[src/rtl/demux1x64_deser_pkg.sv]
// Shared constants, FSM state encoding and the parity helper for the 1-to-64 deserializer.
package demux1x64_deser_pkg;

  localparam int MUX_SEL_W = 6;
  localparam int MUX_WIDTH = 64;

  typedef enum logic [1:0] {
    ST_IDLE = 2'd0,
    ST_FILL = 2'd1,
    ST_DONE = 2'd2
  } state_t;

  // Even parity: 1 when the word holds an odd number of ones.
  function automatic logic even_par(input logic [MUX_WIDTH-1:0] w);
    return ^w;
  endfunction

endpackage

[src/rtl/demux1x64_deser_dec6to64.sv]
// Index to one-hot write-enable decoder, gated by the beat-accept strobe.
module demux1x64_deser_dec6to64
  import demux1x64_deser_pkg::*;
#(
  parameter int WIDTH = MUX_WIDTH,
  parameter int SEL_W = MUX_SEL_W
) (
  input  logic [SEL_W-1:0] idx,
  input  logic             en,
  output logic [WIDTH-1:0] onehot
);

  // One-hot decode of the write index
  always_comb begin
    onehot = {WIDTH{1'b0}};
    if (en) begin
      onehot[idx] = 1'b1;
    end else begin
      onehot = {WIDTH{1'b0}};
    end
  end

endmodule

[src/rtl/demux1x64_deser.sv]
// 1-to-64 bit deserializer with explicit or auto-increment indexing and a valid/ready word output.
// Optional build macro DEMUX64_PARITY_EN enables the registered even-parity output out_par.
module demux1x64_deser
  import demux1x64_deser_pkg::*;
#(
  parameter int WIDTH = MUX_WIDTH,
  parameter int SEL_W = MUX_SEL_W
) (
  input  logic             clk,
  input  logic             rst,
  input  logic             in,
  input  logic             in_valid,
  output logic             in_ready,
  input  logic [SEL_W-1:0] sel,
  input  logic             auto,
  input  logic             clear,
  output logic [WIDTH-1:0] out,
  output logic             out_valid,
  input  logic             out_ready,
  output logic [SEL_W-1:0] ptr,
  output logic             out_par
);

  state_t             state_r;
  logic [WIDTH-1:0]   mask_r;
  logic               accept_s;
  logic [SEL_W-1:0]   idx_s;
  logic [WIDTH-1:0]   we_s;
  logic [WIDTH-1:0]   mask_next_s;
  logic [WIDTH-1:0]   out_next_s;
  logic               full_s;

  assign accept_s    = in_valid & in_ready;
  assign idx_s       = auto ? ptr : sel;
  assign mask_next_s = mask_r | we_s;
  assign out_next_s  = (out & ~we_s) | ({WIDTH{in}} & we_s);
  assign full_s      = &mask_next_s;

  // The same one-hot strobe writes the data bit and marks the index as filled
  demux1x64_deser_dec6to64 #(
    .WIDTH (WIDTH),
    .SEL_W (SEL_W)
  ) u_dec (
    .idx    (idx_s),
    .en     (accept_s),
    .onehot (we_s)
  );

  // Beats are accepted in every state except while a finished word waits
  always_comb begin
    case (state_r)
      ST_IDLE: in_ready = 1'b1;
      ST_FILL: in_ready = 1'b1;
      ST_DONE: in_ready = 1'b0;
      default: in_ready = 1'b0;
    endcase
  end

  // Word assembly, pointer and handshake state machine
  always_ff @(posedge clk) begin
    if (rst || clear) begin
      state_r   <= ST_IDLE;
      mask_r    <= {WIDTH{1'b0}};
      out       <= {WIDTH{1'b0}};
      out_valid <= 1'b0;
      ptr       <= {SEL_W{1'b0}};
    end else begin
      case (state_r)
        ST_IDLE, ST_FILL: begin
          if (accept_s) begin
            out    <= out_next_s;
            mask_r <= mask_next_s;
            if (auto) begin
              ptr <= ptr + {{(SEL_W-1){1'b0}}, 1'b1};
            end
            // Completion depends only on every index having been written once
            if (full_s) begin
              state_r   <= ST_DONE;
              out_valid <= 1'b1;
            end else begin
              state_r <= ST_FILL;
            end
          end
        end
        ST_DONE: begin
          if (out_ready) begin
            state_r   <= ST_IDLE;
            out_valid <= 1'b0;
            mask_r    <= {WIDTH{1'b0}};
            ptr       <= {SEL_W{1'b0}};
          end
        end
        default: begin
          state_r   <= ST_IDLE;
          out_valid <= 1'b0;
          mask_r    <= {WIDTH{1'b0}};
          ptr       <= {SEL_W{1'b0}};
        end
      endcase
    end
  end

`ifdef DEMUX64_PARITY_EN
  logic par_r;

  // Parity of the completed word, captured as the word is finished
  always_ff @(posedge clk) begin
    if (rst || clear) begin
      par_r <= 1'b0;
    end else if (accept_s && full_s) begin
      par_r <= even_par(out_next_s);
    end else begin
      par_r <= par_r;
    end
  end

  assign out_par = par_r;
`else
  assign out_par = 1'b0;
`endif

endmodule
[config.mk]
export PLATFORM = ihp-sg13g2
export DESIGN_NAME = demux1x64_deser
export DESIGN_NICKNAME = d
export VERILOG_FILES = /design/src/rtl/demux1x64_deser_pkg.sv /design/src/rtl/demux1x64_deser_dec6to64.sv /design/src/rtl/demux1x64_deser.sv
export SDC_FILE = /design/constraint.sdc
export NUM_CORES = 1
export LEC_CHECK = 0
export ABC_AREA = 0
export BUFFER_PORTS_ARGS = -buffer_cell sg13g2_buf_2
export CAP_MARGIN = 0
export CORE_MARGIN = 30
export CORE_UTILIZATION = 55
export CTS_BUF_LIST = sg13g2_buf_8 sg13g2_buf_16
export DETAILED_ROUTE_END_ITERATION = 8
export GPL_TIMING_DRIVEN = 0
export PLACE_DENSITY = 0.87
export RECOVER_POWER = 100
export SYNTH_ARGS = -nofsm -noshare
export SYNTH_HDL_FRONTEND = slang
export SYNTH_SLANG_ARGS = --single-unit
[constraint.sdc]
create_clock -name clk -period 2 [get_ports clk]
set_clock_uncertainty 0.1 [all_clocks]
set_input_delay 0 -clock clk [delete_from_list [all_inputs] [get_ports clk]]
set_output_delay 0 -clock clk [all_outputs]
set_load 0.05 [all_outputs]
[ihp-sg13g2_excerpts/config.mk]
# Excerpt of ihp-sg13g2/config.mk
# The design's config.mk overrides what is set with ?=.
export DONT_USE_CELLS += \
sg13g2_lgcp_1 \
sg13g2_sighold \
sg13g2_slgcp_1 \
sg13g2_dfrbp_2
export MIN_ROUTING_LAYER    ?= Metal2
export MAX_ROUTING_LAYER    ?= Metal5
[ihp-sg13g2_excerpts/tech.lef]
# Excerpt of ihp-sg13g2/lef/sg13g2_tech.lef
LAYER Metal1
  TYPE ROUTING ;
  DIRECTION HORIZONTAL ;
  PITCH 0.42 ;
  WIDTH 0.16 ;
END Metal1
LAYER Metal2
  TYPE ROUTING ;
  DIRECTION VERTICAL ;
  PITCH 0.48 ;
  WIDTH 0.20 ;
END Metal2
LAYER Metal3
  TYPE ROUTING ;
  DIRECTION HORIZONTAL ;
  PITCH 0.42 ;
  WIDTH 0.20 ;
END Metal3
LAYER Metal4
  TYPE ROUTING ;
  DIRECTION VERTICAL ;
  PITCH 0.48 ;
  WIDTH 0.20 ;
END Metal4
LAYER Metal5
  TYPE ROUTING ;
  DIRECTION HORIZONTAL ;
  PITCH 0.42 ;
  WIDTH 0.20 ;
END Metal5
# Excerpt of ihp-sg13g2/lef/sg13g2_stdcell.lef
SITE CoreSite
  CLASS CORE ;
  SIZE 0.48 BY 3.78 ;
END CoreSite
[ihp-sg13g2_excerpts/setRC.tcl]
# Excerpt of ihp-sg13g2/setRC.tcl
# kohm/um and pF/um, for estimates until the routed wires are extracted.
set_layer_rc -layer Metal2 -resistance 2.53519E-03 -capacitance 1.69121E-04
set_layer_rc -layer Metal3 -resistance 1.54329E-03 -capacitance 1.82832E-04
set_layer_rc -layer Metal4 -resistance 6.31424E-04 -capacitance 1.66454E-04
set_layer_rc -layer Metal5 -resistance 6.84051E-04 -capacitance 8.57431E-05
set_wire_rc -signal -resistance 2.07259E-03 -capacitance 1.73072E-04
set_wire_rc -clock -resistance 2.48603E-03 -capacitance 1.44812E-04
[ihp-sg13g2_excerpts/cells.lib]
/* Parts of the Liberty data used for synthesis and timing (excerpt, values as in the source). It
   holds, for a selection of cell families, the type with the most total area after synthesis. It
   also covers part of the worst setup path after layout. Delay tables are given for some arcs of
   that path, cut to the rows and columns near its slews and loads. Where several tables fit an
   arc's edges, the slowest sets its delay; tables that set no delay on this path are left out. The
   other tables are samples, cut to their first index points. Everything else is left out. */
/* ihp-sg13g2/lib/sg13g2_stdcell_typ_1p20V_25C.lib */
library (sg13g2_stdcell_typ_1p20V_25C) {
  delay_model : table_lookup;
  capacitive_load_unit (1,pf);
  leakage_power_unit : "1pW";
  time_unit : "1ns";
  voltage_unit : "1V";
  nom_temperature : 25;
  nom_voltage : 1.2;
  operating_conditions (sg13g2_stdcell_typ_1p20V_25C) {
    process : 1;
    temperature : 25;
    voltage : 1.2;
  }
  power_lut_template (POWER_7x7ds1) {
    variable_1 : input_transition_time;
    variable_2 : total_output_net_capacitance;
  }
  lu_table_template (TIMING_DELAY_7x7ds1) {
    variable_1 : input_net_transition;
    variable_2 : total_output_net_capacitance;
  }
  power_lut_template (passive_POWER_7x1ds1) {
    variable_1 : input_transition_time;
  }
  cell (sg13g2_a21oi_1) {
    area : 9.072;
    cell_leakage_power : 114.477;
    pin (Y) {
      direction : "output";
      function : "!((A1*A2)+B1)";
      timing () {
        related_pin : "A1";
        timing_sense : negative_unate;
        timing_type : combinational;
        cell_rise (TIMING_DELAY_7x7ds1) {
          index_1 ("0.0186, 0.0966, 0.174, 0.3294");
          index_2 ("0.001, 0.0234");
          values ( \
            "0.0469102, 0.178703", \
            "0.0726478, 0.211162", \
            "0.0867366, 0.238452", \
            "0.104241, 0.286579" \
          );
        }
      }
      internal_power () {
        related_pin : "B1";
        rise_power (POWER_7x7ds1) {
          index_1 ("0.0186, 0.0966");
          index_2 ("0.001, 0.0234");
          values ( \
            "0.00220478, 0.00264468", \
            "0.00214634, 0.00240001" \
          );
        }
      }
    }
    pin (A1) {
      direction : "input";
      capacitance : 0.00301392;
      rise_capacitance : 0.00298592;
      fall_capacitance : 0.00304192;
    }
    pin (A2) {
      direction : "input";
      capacitance : 0.00304949;
      rise_capacitance : 0.00309582;
      fall_capacitance : 0.00300316;
    }
    pin (B1) {
      direction : "input";
      capacitance : 0.00287829;
      rise_capacitance : 0.0029488;
      fall_capacitance : 0.00280779;
    }
  }
  cell (sg13g2_buf_1) {
    area : 7.2576;
    cell_leakage_power : 110.317;
    pin (X) {
      direction : "output";
      function : "A";
    }
    pin (A) {
      direction : "input";
      capacitance : 0.00226339;
      rise_capacitance : 0.00229273;
      fall_capacitance : 0.00223405;
    }
  }
  cell (sg13g2_buf_8) {
    area : 23.5872;
    pin (X) {
      direction : "output";
      function : "A";
      timing () {
        related_pin : "A";
        timing_sense : positive_unate;
        timing_type : combinational;
        cell_rise (TIMING_DELAY_7x7ds1) {
          index_1 ("0.0186, 0.0966, 0.174");
          index_2 ("0.001, 0.1872");
          values ( \
            "0.0558704, 0.128711", \
            "0.0936785, 0.167695", \
            "0.118276, 0.194256" \
          );
        }
      }
    }
    pin (A) {
      direction : "input";
      capacitance : 0.00856578;
      rise_capacitance : 0.00870885;
      fall_capacitance : 0.00842272;
    }
  }
  cell (sg13g2_dfrbpq_1) {
    area : 48.9888;
    cell_leakage_power : 510.516;
    pin (Q) {
      direction : "output";
      function : "IQ";
    }
    pin (CLK) {
      direction : "input";
      capacitance : 0.00276968;
      rise_capacitance : 0.00296935;
      fall_capacitance : 0.00253673;
      internal_power () {
        rise_power (passive_POWER_7x1ds1) {
          index_1 ("0.0186, 0.0966, 0.174");
          values ( \
            "0.0110468, 0.0106605, 0.0106869" \
          );
        }
      }
    }
    pin (D) {
      direction : "input";
      capacitance : 0.00141962;
      rise_capacitance : 0.00140953;
      fall_capacitance : 0.00142972;
    }
    pin (RESET_B) {
      direction : "input";
      capacitance : 0.00508666;
      rise_capacitance : 0.00509659;
      fall_capacitance : 0.00507838;
    }
    ff (IQ,IQN) {
      clear : "RESET_B'";
      clocked_on : "CLK";
      next_state : "D";
    }
  }
  cell (sg13g2_dfrbpq_2) {
    area : 50.8032;
    pin (Q) {
      direction : "output";
      function : "IQ";
      timing () {
        related_pin : "CLK";
        timing_sense : non_unate;
        timing_type : rising_edge;
        cell_rise (TIMING_DELAY_7x7ds1) {
          index_1 ("0.0186, 0.0966, 0.174");
          index_2 ("0.001, 0.0468, 0.078");
          values ( \
            "0.167479, 0.239245, 0.282804", \
            "0.205028, 0.276785, 0.320311", \
            "0.230715, 0.302456, 0.345941" \
          );
        }
      }
    }
    pin (CLK) {
      direction : "input";
      capacitance : 0.00277906;
      rise_capacitance : 0.00297907;
      fall_capacitance : 0.00254571;
    }
    pin (D) {
      direction : "input";
      capacitance : 0.00142328;
      rise_capacitance : 0.00141333;
      fall_capacitance : 0.00143324;
    }
    pin (RESET_B) {
      direction : "input";
      capacitance : 0.00513072;
      rise_capacitance : 0.00514108;
      fall_capacitance : 0.00512209;
    }
    ff (IQ,IQN) {
      clear : "RESET_B'";
      clocked_on : "CLK";
      next_state : "D";
    }
  }
  cell (sg13g2_nand2_1) {
    area : 7.2576;
    cell_leakage_power : 81.2456;
    pin (Y) {
      direction : "output";
      function : "!(A*B)";
    }
    pin (A) {
      direction : "input";
      capacitance : 0.00288593;
      rise_capacitance : 0.00292764;
      fall_capacitance : 0.00284422;
    }
    pin (B) {
      direction : "input";
      capacitance : 0.00297812;
      rise_capacitance : 0.00309603;
      fall_capacitance : 0.0028602;
    }
  }
  cell (sg13g2_nand3b_1) {
    area : 12.7008;
    pin (Y) {
      direction : "output";
      function : "!(!A_N*B*C)";
      timing () {
        related_pin : "C";
        timing_sense : negative_unate;
        timing_type : combinational;
        cell_fall (TIMING_DELAY_7x7ds1) {
          index_1 ("0.0186, 0.0966");
          index_2 ("0.001, 0.0234, 0.039");
          values ( \
            "0.0602347, 0.196311, 0.289526", \
            "0.0852217, 0.226951, 0.320666" \
          );
        }
      }
    }
    pin (A_N) {
      direction : "input";
      capacitance : 0.00222256;
      rise_capacitance : 0.00225252;
      fall_capacitance : 0.00219259;
    }
    pin (B) {
      direction : "input";
      capacitance : 0.00297309;
      rise_capacitance : 0.00307879;
      fall_capacitance : 0.00286738;
    }
    pin (C) {
      direction : "input";
      capacitance : 0.00298984;
      rise_capacitance : 0.00311115;
      fall_capacitance : 0.00286853;
    }
  }
  cell (sg13g2_o21ai_1) {
    area : 9.072;
    pin (Y) {
      direction : "output";
      function : "!((A1+A2)*B1)";
      timing () {
        related_pin : "B1";
        timing_sense : negative_unate;
        timing_type : combinational;
        when : "(!A1 * A2)";
        cell_rise (TIMING_DELAY_7x7ds1) {
          index_1 ("0.0186, 0.0966");
          index_2 ("0.001, 0.0234");
          values ( \
            "0.0262113, 0.103863", \
            "0.049992, 0.147256" \
          );
        }
      }
    }
    pin (A1) {
      direction : "input";
      capacitance : 0.00337155;
      rise_capacitance : 0.00346418;
      fall_capacitance : 0.00327892;
    }
    pin (A2) {
      direction : "input";
      capacitance : 0.0033406;
      rise_capacitance : 0.00352754;
      fall_capacitance : 0.00315366;
    }
    pin (B1) {
      direction : "input";
      capacitance : 0.00320963;
      rise_capacitance : 0.00329962;
      fall_capacitance : 0.00311964;
    }
  }
  cell (sg13g2_or4_1) {
    area : 14.5152;
    pin (X) {
      direction : "output";
      function : "(A+B+C+D)";
      timing () {
        related_pin : "D";
        timing_sense : positive_unate;
        timing_type : combinational;
        cell_fall (TIMING_DELAY_7x7ds1) {
          index_1 ("0.0186, 0.0966, 0.174, 0.3294");
          index_2 ("0.0234, 0.039");
          values ( \
            "0.227439, 0.269335", \
            "0.253652, 0.295168", \
            "0.278023, 0.319844", \
            "0.317814, 0.359922" \
          );
        }
      }
    }
    pin (A) {
      direction : "input";
      capacitance : 0.00258785;
      rise_capacitance : 0.00260102;
      fall_capacitance : 0.00257468;
    }
    pin (B) {
      direction : "input";
      capacitance : 0.00249715;
      rise_capacitance : 0.00253225;
      fall_capacitance : 0.00246206;
    }
    pin (C) {
      direction : "input";
      capacitance : 0.00246439;
      rise_capacitance : 0.00251537;
      fall_capacitance : 0.00241342;
    }
    pin (D) {
      direction : "input";
      capacitance : 0.00238229;
      rise_capacitance : 0.00248657;
      fall_capacitance : 0.00227801;
    }
  }
}
# Word-level counts from Yosys, hierarchy flattened
# Index checks and enable logic that the tools add are counted.
classes:
  div_mod_pow: 0
  magnitude_cmp: 2
  multipliers: 0
  add_sub_neg: 1
  shift: 0
  reduce_logical: 9
  mux: 20
  eq_ne: 6
  n_bitwise: 6
op_table:
  columns: ["cell", "n"]
  rows:
  - ["two-way mux 64 bit", 3]
  - ["bitwise AND 64 bit", 2]
  - ["OR 64 bit", 2]
  - ["one-hot mux 64 bit (2 select lines)", 1]
  - ["inverter 64 bit", 1]
  - ["AND reduction 64 bit", 1]
  - ["two-way mux 6 bit", 4]
  - ["one-hot mux 6 bit (2 select lines)", 1]
  - ["less-than comparator 6 x 7 -> 1 bit, second input constant", 1]
  - ["adder 6 x 1 -> 6 bit, second input constant", 1]
  - ["demux 1 bit (select 6 bit)", 1]
  - ["greater-or-equal comparator 6 x 1 -> 1 bit, second input constant", 1]
  - ["two-way mux 2 bit", 3]
  - ["inequality test 2 x 1 -> 1 bit, second input constant", 3]
  - ["AND reduction 3 bit", 2]
  - ["two-way mux 1 bit", 5]
  - ["one-hot mux 2 bit (2 select lines)", 1]
  - ["AND reduction 2 bit", 2]
  - ["equality test 2 x 1 -> 1 bit, second input constant", 1]
  - ["equality test 2 bit, second input constant", 1]
  - ["logical NOT 2 bit", 1]
  - ["inequality test 2 bit, second input constant", 1]
  - ["one-hot mux 1 bit (2 select lines)", 1]
  - ["OR reduction 2 bit", 1]
  - ["other kinds (3)", 3]
totals:
  out_inout_bits: 73
  input_bits: 13
  mem_bits_rw: 0
  wordCells: 49
  latch_bits: 0
  rom_bits: 0
  mem_count: 0
  reg_bits: 137

# Longest topological paths before layout
logic_depth:
  word_depth: 11
  mapped_depth: 12
  ltp_nobuf: 8

# Modules after synthesis
# From an unflattened synthesis, not the netlist that was laid out.
unflattened:
  hier_cells: 785
  hier_area_um2: 12298.0
by_module_without_submodules:
  columns: ["mod", "area_per_inst_um2", "cells_per_inst", "n_inst", "seq_area_each_um2"]
  rows:
  - ["demux1x64_deser", 11271.1, 686, 1, 6711.5]
  - ["demux1x64_deser_dec6to64", 1027.0, 99, 1, 0.0]

# Worst setup path before layout
# Ideal clock, no wire load.
synth_path:
  path_type: "reg-to-reg"
  startpoint: "register ptr[1]"
  endpoint: "register state_r[0]"
  arrival_ns: 1.644
  stages_incl_launch_ff: 12
  period_less_slack_ns: 1.863
  n_path_buf: 3
  setup_ns: 0.119
  t_required_ns: 1.781
  slack_ns: 0.137
  path_cell_list: "dfrbpq_1 buf_1 mux2_1 and2_1 buf_2 and2_1 buf_1 a21oi_1 nor4_1 nand4_1 or4_1 nor2b_1"
synth_via:
  elab_chain_len: 11
  word_cells_on_any_way: 12
  cone_classes: "2 x order compare; 7 x mux; 1 x bitwise; 2 x reduce/logical"
synth_rtl:
  columns: ["item", "line", "source"]
  rows:
  - ["start, declared", "demux1x64_deser.sv:20", "output logic [SEL_W-1:0] ptr,"]
  - ["start signal, assigned", "demux1x64_deser.sv:66", "ptr <= {SEL_W{1'b0}};"]
  - ["start signal, assigned", "demux1x64_deser.sv:74", "ptr <= ptr + {{(SEL_W-1){1'b0}}, 1'b1};"]
  - ["start signal, assigned", "demux1x64_deser.sv:90", "ptr <= {SEL_W{1'b0}};"]
  - ["two-way mux 6 bit (*)", "demux1x64_deser.sv:34", "assign idx_s = auto ? ptr : sel;"]
  - ["less-than comparator 6 x 7 -> 1 bit (not written as such) or greater-or-equal comparator 6 x 1 -> 1 bit (tied branches)", "demux1x64_deser_dec6to64.sv:17", "onehot[idx] = 1'b1;"]
  - ["logical AND 1 bit (not written as such)", "demux1x64_deser_dec6to64.sv:17", null]
  - ["two-way mux 1 bit (not written as such)", "demux1x64_deser_dec6to64.sv:17", null]
  - ["demux 1 bit (select 6 bit) (*)", "demux1x64_deser_dec6to64.sv:17", null]
  - ["two-way mux 64 bit (*)", "demux1x64_deser_dec6to64.sv:16", "if (en) begin"]
  - ["OR 64 bit (*)", "demux1x64_deser.sv:35", "assign mask_next_s = mask_r | we_s;"]
  - ["AND reduction 64 bit (*)", "demux1x64_deser.sv:37", "assign full_s = &mask_next_s;"]
  - ["two-way mux 2 bit (*)", "demux1x64_deser.sv:77", "if (full_s) begin"]
  - ["two-way mux 2 bit (*)", "demux1x64_deser.sv:70", "if (accept_s) begin"]
  - ["one-hot mux 2 bit (2 select lines) (*)", "demux1x64_deser.sv:68", "case (state_r)"]
  - ["end signal, assigned", "demux1x64_deser.sv:78", "state_r <= ST_DONE;"]
  - ["end signal, assigned", "demux1x64_deser.sv:81", "state_r <= ST_FILL;"]
  - ["end signal, assigned", "demux1x64_deser.sv:87", "state_r <= ST_IDLE;"]
  - ["end, declared", "demux1x64_deser.sv:24", "state_t state_r;"]
# Mark *: on every way between the ends. The rest lies on a longest branch, timed or not. The select of a mux whose other input is x is not followed.
# A chain may end at the register's enable or synchronous reset.

# Final worst setup path
layout_path:
  startpoint: "register ptr[3]"
  endpoint: "register state_r[1]"
# The elaborated chain is that of the path after synthesis.

# Cells and area after synthesis, for the excerpt's cell types
synth_cell_usage:
  columns: ["cell_type", "n", "total_area_um2"]
  rows:
  - ["dfrbpq_1", 137, 6711.5]
  - ["a21oi_1", 123, 1115.9]
  - ["nand2_1", 122, 885.4]
  - ["buf_1", 55, 399.2]
  - ["o21ai_1", 10, 90.7]
  - ["nand3b_1", 6, 76.2]
  - ["buf_8", 2, 47.2]
  - ["or4_1", 1, 14.5]
  - ["types not in the excerpt (24)", 277, 2654.2]
  - ["all cells", 733, 11994.7]

# Cell delays on the worst setup path of the routed design
# With extracted wires. A load is pins plus wire; the timer also models wire resistance, so a delay can differ from the table's value at that load.
layout_launch:
  path_type: "reg-to-reg"
  launch_clk_at_ns: 0.3702
layout_path_arcs:
  columns: ["cell_type", "pins", "edges", "wire_delay_in_ns", "input_transition_ns", "load_cap_pF", "arc_delay_ns"]
  rows:
  - ["dfrbpq_2", "CLK->Q", "rise->rise", 0.0000, 0.0284, 0.0212, 0.2036]
  - ["buf_8", "A->X", "rise->rise", 0.0005, 0.0551, 0.0324, 0.0858]
  - ["nand3b_1", "C->Y", "rise->fall", 0.0004, 0.0302, 0.0073, 0.1023]
  - ["o21ai_1", "B1->Y", "fall->rise", 0.0001, 0.0946, 0.0150, 0.1098]
  - ["buf_1", "A->X", "rise->rise", 0.0002, 0.1804, 0.0051, 0.1174]
  - ["buf_2", "A->X", "rise->rise", 0.0001, 0.0362, 0.0201, 0.0937]
  - ["nand4_1", "B->Y", "rise->fall", 0.0004, 0.0511, 0.0168, 0.2089]
  - ["a221oi_1", "A2->Y", "fall->rise", 0.0004, 0.2127, 0.0031, 0.1965]
  - ["and4_1", "A->X", "rise->rise", 0.0000, 0.1178, 0.0110, 0.1879]
  - ["nand4_1", "A->Y", "rise->fall", 0.0002, 0.0684, 0.0091, 0.1403]
  - ["or4_1", "D->X", "fall->fall", 0.0002, 0.1383, 0.0279, 0.2784]
  - ["a21oi_1", "A1->Y", "fall->rise", 0.0008, 0.1175, 0.0041, 0.0964]
layout_capture:
  arrival_ns: 2.1944
  t_required_ns: 2.1326
  slack_ns: -0.0619

==> results.ini <==
[critical_path]
path_depth = 11
cp_top_family = simple AND/OR/NAND/NOR gates
cp.required_ns = 2.13
path_buf_inv = 3
crit_path_start = ptr[3]$_SDFFE_PP0P_
crit_slowest_cell = or4_1
reg2reg_from = ptr[3]$_SDFFE_PP0P_
critPathMostFrequentCell = nand4_1
cp_max_fo = 6
cp.arrival_ns = 2.19
rr_worst_depth = 11
cpPeakStageDelay_ns = 0.28
worstSetupEndpointType = flip-flop
crit_type = flip-flop to flip-flop
start_kind = flip-flop
path_cells = buf_8, nand3b_1, o21ai_1, buf_1, buf_2, nand4_1, a221oi_1, and4_1, nand4_1, or4_1, a21oi_1

[detailed_routing]
vias = 7705
viasPerCell = 6.85
drc = 0
detail-route-antenna-nets = 0
finalWirelength_um = 41000
wire_per_inst_um = 36.5
first_pass_iters = 5
drtIter0Drc = 1000

[sta]
hold_violations = 0
tightest_slew_ns = 0.281
rsz0062_at_grt = yes
slew-limit-headroom_pct = 88.8
setup_viol = 4
slew_viol_final = 0
setup_ws_ns = -0.0619
period_minus_slack_ns = 2.06
max_freq_mhz = 485
period_share_pct = 103
drv_fanout = 1
setup_tns_ns = -0.168

[die]
rows = 39
io_pins = 86
die-area_um2 = 43100
die_w_um = 208
start_util_pct = 55.2
core-area_um2 = 21700
taps = 0
die_h_um = 208

[logic_synthesis]
synth_flop_cell = dfrbpq_1
synth_comb_area_leader = simple AND/OR/NAND/NOR gates
synth_compound_area_share_pct = 11.6
synth-xor-area-share_pct = 0.484
muxShareOfSynthArea_pct = 2.12
synth_area_per_cell_um2 = 16.4
synth_cell_types = 32
syn_inst = 733
ys_ff_latch = 137
yosys_warnings = 1
yosys.area.top_type = dfrbpq_1
synth_top_area_share_pct = 56.0
synthTopCellsByArea = dfrbpq_1 (56%), a21oi_1 (9.3%), nand2_1 (7.4%), nand3_1 (4.6%), buf_1 (3.3%)
synth_simple_gate_area_share_pct = 23.1
syn_area_um2 = 12000
synth_commonest_cells = dfrbpq_1 (137), a21oi_1 (123), nand2_1 (122)
synth.most_common_cell = dfrbpq_1
yosysSeqAreaShare_pct = 56.0

[cells_and_area]
drive_above_1_share_pct = 19.5
final_util_pct = 77.2
area_delta_synth_final_pct = 39.8
diodes = 0
fin_nets = 1130

[clock_tree]
root_buffer = buf_8
cts_sinks = 137
clock_latency_ns = 0.38
cts-htree-levels = 5
cts_buffer_depth = 3
tritoncts.num_buffers = 49
tritoncts = built
path_clk_slew_ns = 0.03

[worst_hold_path]
worst_hold_path_type = input port to flip-flop
hp-start = auto
hold_depth = 6

[power_and_ir_drop]
p_leak_nw = 465
vdd_drop_max_mv = 8.21
power.density_nw_per_um2 = 449

[status]
violations = fanout limit, setup timing
status = complete, but fails checks

[placed_design]
gp_congestion = 0.503
dpl.hpwl_um = 23000
port_buffers = 82

[global_route]
grt_max_degree = 17
track_usage_pct = 11.6
grt_overflow = 0
antenna_found_initial = 0
grt_pass1_wl_um = 54900
grt_pass1_vias = 7049

[job]
cap_violations = 0

## registers in the layout (all words and copies together) (netlist names)
register,flops
mask_r,64
out,64
out_valid,1
ptr,6
state_r,2
## final timing paths
| check | end | slack, ns |
|---|---|---|
| max reg2reg | state_r[1]$_SDFFE_PP0P_ | -0.06 |
| max | state_r[1]$_SDFFE_PP0P_ | -0.06 |
| min | mask_r[45]$_SDFFE_PP0P_ | 0.07 |
| min reg2reg | mask_r[29]$_SDFFE_PP0P_ | 0.19 |
## report_power, final
part | internal, mW | switching (mW)
sequential | 3.72 | 0.00271
combinational | 0.102 | 0.222
clock | 2.38 | 1.09
total | 6.21 | 1.32
## cell type report
cell class              count  area (um2)
flip-flops and latches    137        6720
fillers                   745        4960
multi-input cells         493        4700
inverters                  24         131
tie cells                 138        1000
plain buffers              63         642
clock inverters             9        49.0
clock buffers              49        1500
repair buffers            211        2010
## cells in the final DEF (no fill, tap or decap), types with 2 or more instances in the layout
cell type / count
nand2_2: 2
tiehi: 137
a21oi_2: 20
nor2b_1: 2
nand2_1: 120
nand3_1: 61
buf_8: 48
buf_4: 10
buf_2: 94
inv_1: 33
and4_1: 4
a22oi_1: 7
xor2_1: 3
dfrbpq_2: 6
and3_1: 2
o21ai_1: 10
and2_2: 7
or3_1: 2
a221oi_1: 3
nor4_2: 8
nand3b_1: 6
nor2_1: 51
a21o_2: 3
nand4_1: 22
dfrbpq_1: 131
mux2_1: 13
and2_1: 21
nor3_1: 3
buf_16: 17
or2_1: 2
dlygate4sd3_1: 15
nand2b_1: 9
a21oi_1: 104
buf_1: 139
## cell families after synthesis
logic type,count (synthesis)
and+or+nand+nor,327
AOI/OAI and AO/OA,148
DFF,137
buffers and inverters,101
muxes,14
xor gates and xnor gates,4
other,2
## stage by stage
step,total power [mW],hold slack [ns],setup WS (ns),cell area [um2],instances
6_report,7.52,0.0685,-0.0619,16800,1124
5_1_grt,7.65,0.0325,-0.132,16800,1124
4_1_cts,7.39,0.00542,0.00458,16400,1113
3_5_place_dp,3.98,0.127,-0.332,14100,1008
3_3_place_gp,3.95,0.120,-0.0454,13700,951
2_1_floorplan,3.89,0.0290,0.137,13000,869
## metal layers
metal	up-vias	track usage [%]	wire [um]
Metal3	880	15.5	15000
Metal2	3551	29.1	18100
Metal4	59	3.82	7490
Metal5	-	0	433
Metal1	3215	-	-
## worst register-to-register path, stage by stage, from the launching register on
cell	delay, ns
dfrbpq_2	0.20
buf_8	0.09
nand3b_1	0.10
o21ai_1	0.11
buf_1	0.12
buf_2	0.09
nand4_1	0.21
a221oi_1	0.20
and4_1	0.19
nand4_1	0.14
or4_1	0.28
a21oi_1	0.10
## repair_timing
item,CTS,global route
cloned,0,0
setup buffers,40,19
hold buffers,15,0
endpoints found under the setup margin,27,10
gates resized for setup,49,51
endpoints found under the hold margin,20,0
pin swaps,20,17
Note: power is estimated with default switching activity, not from simulation.
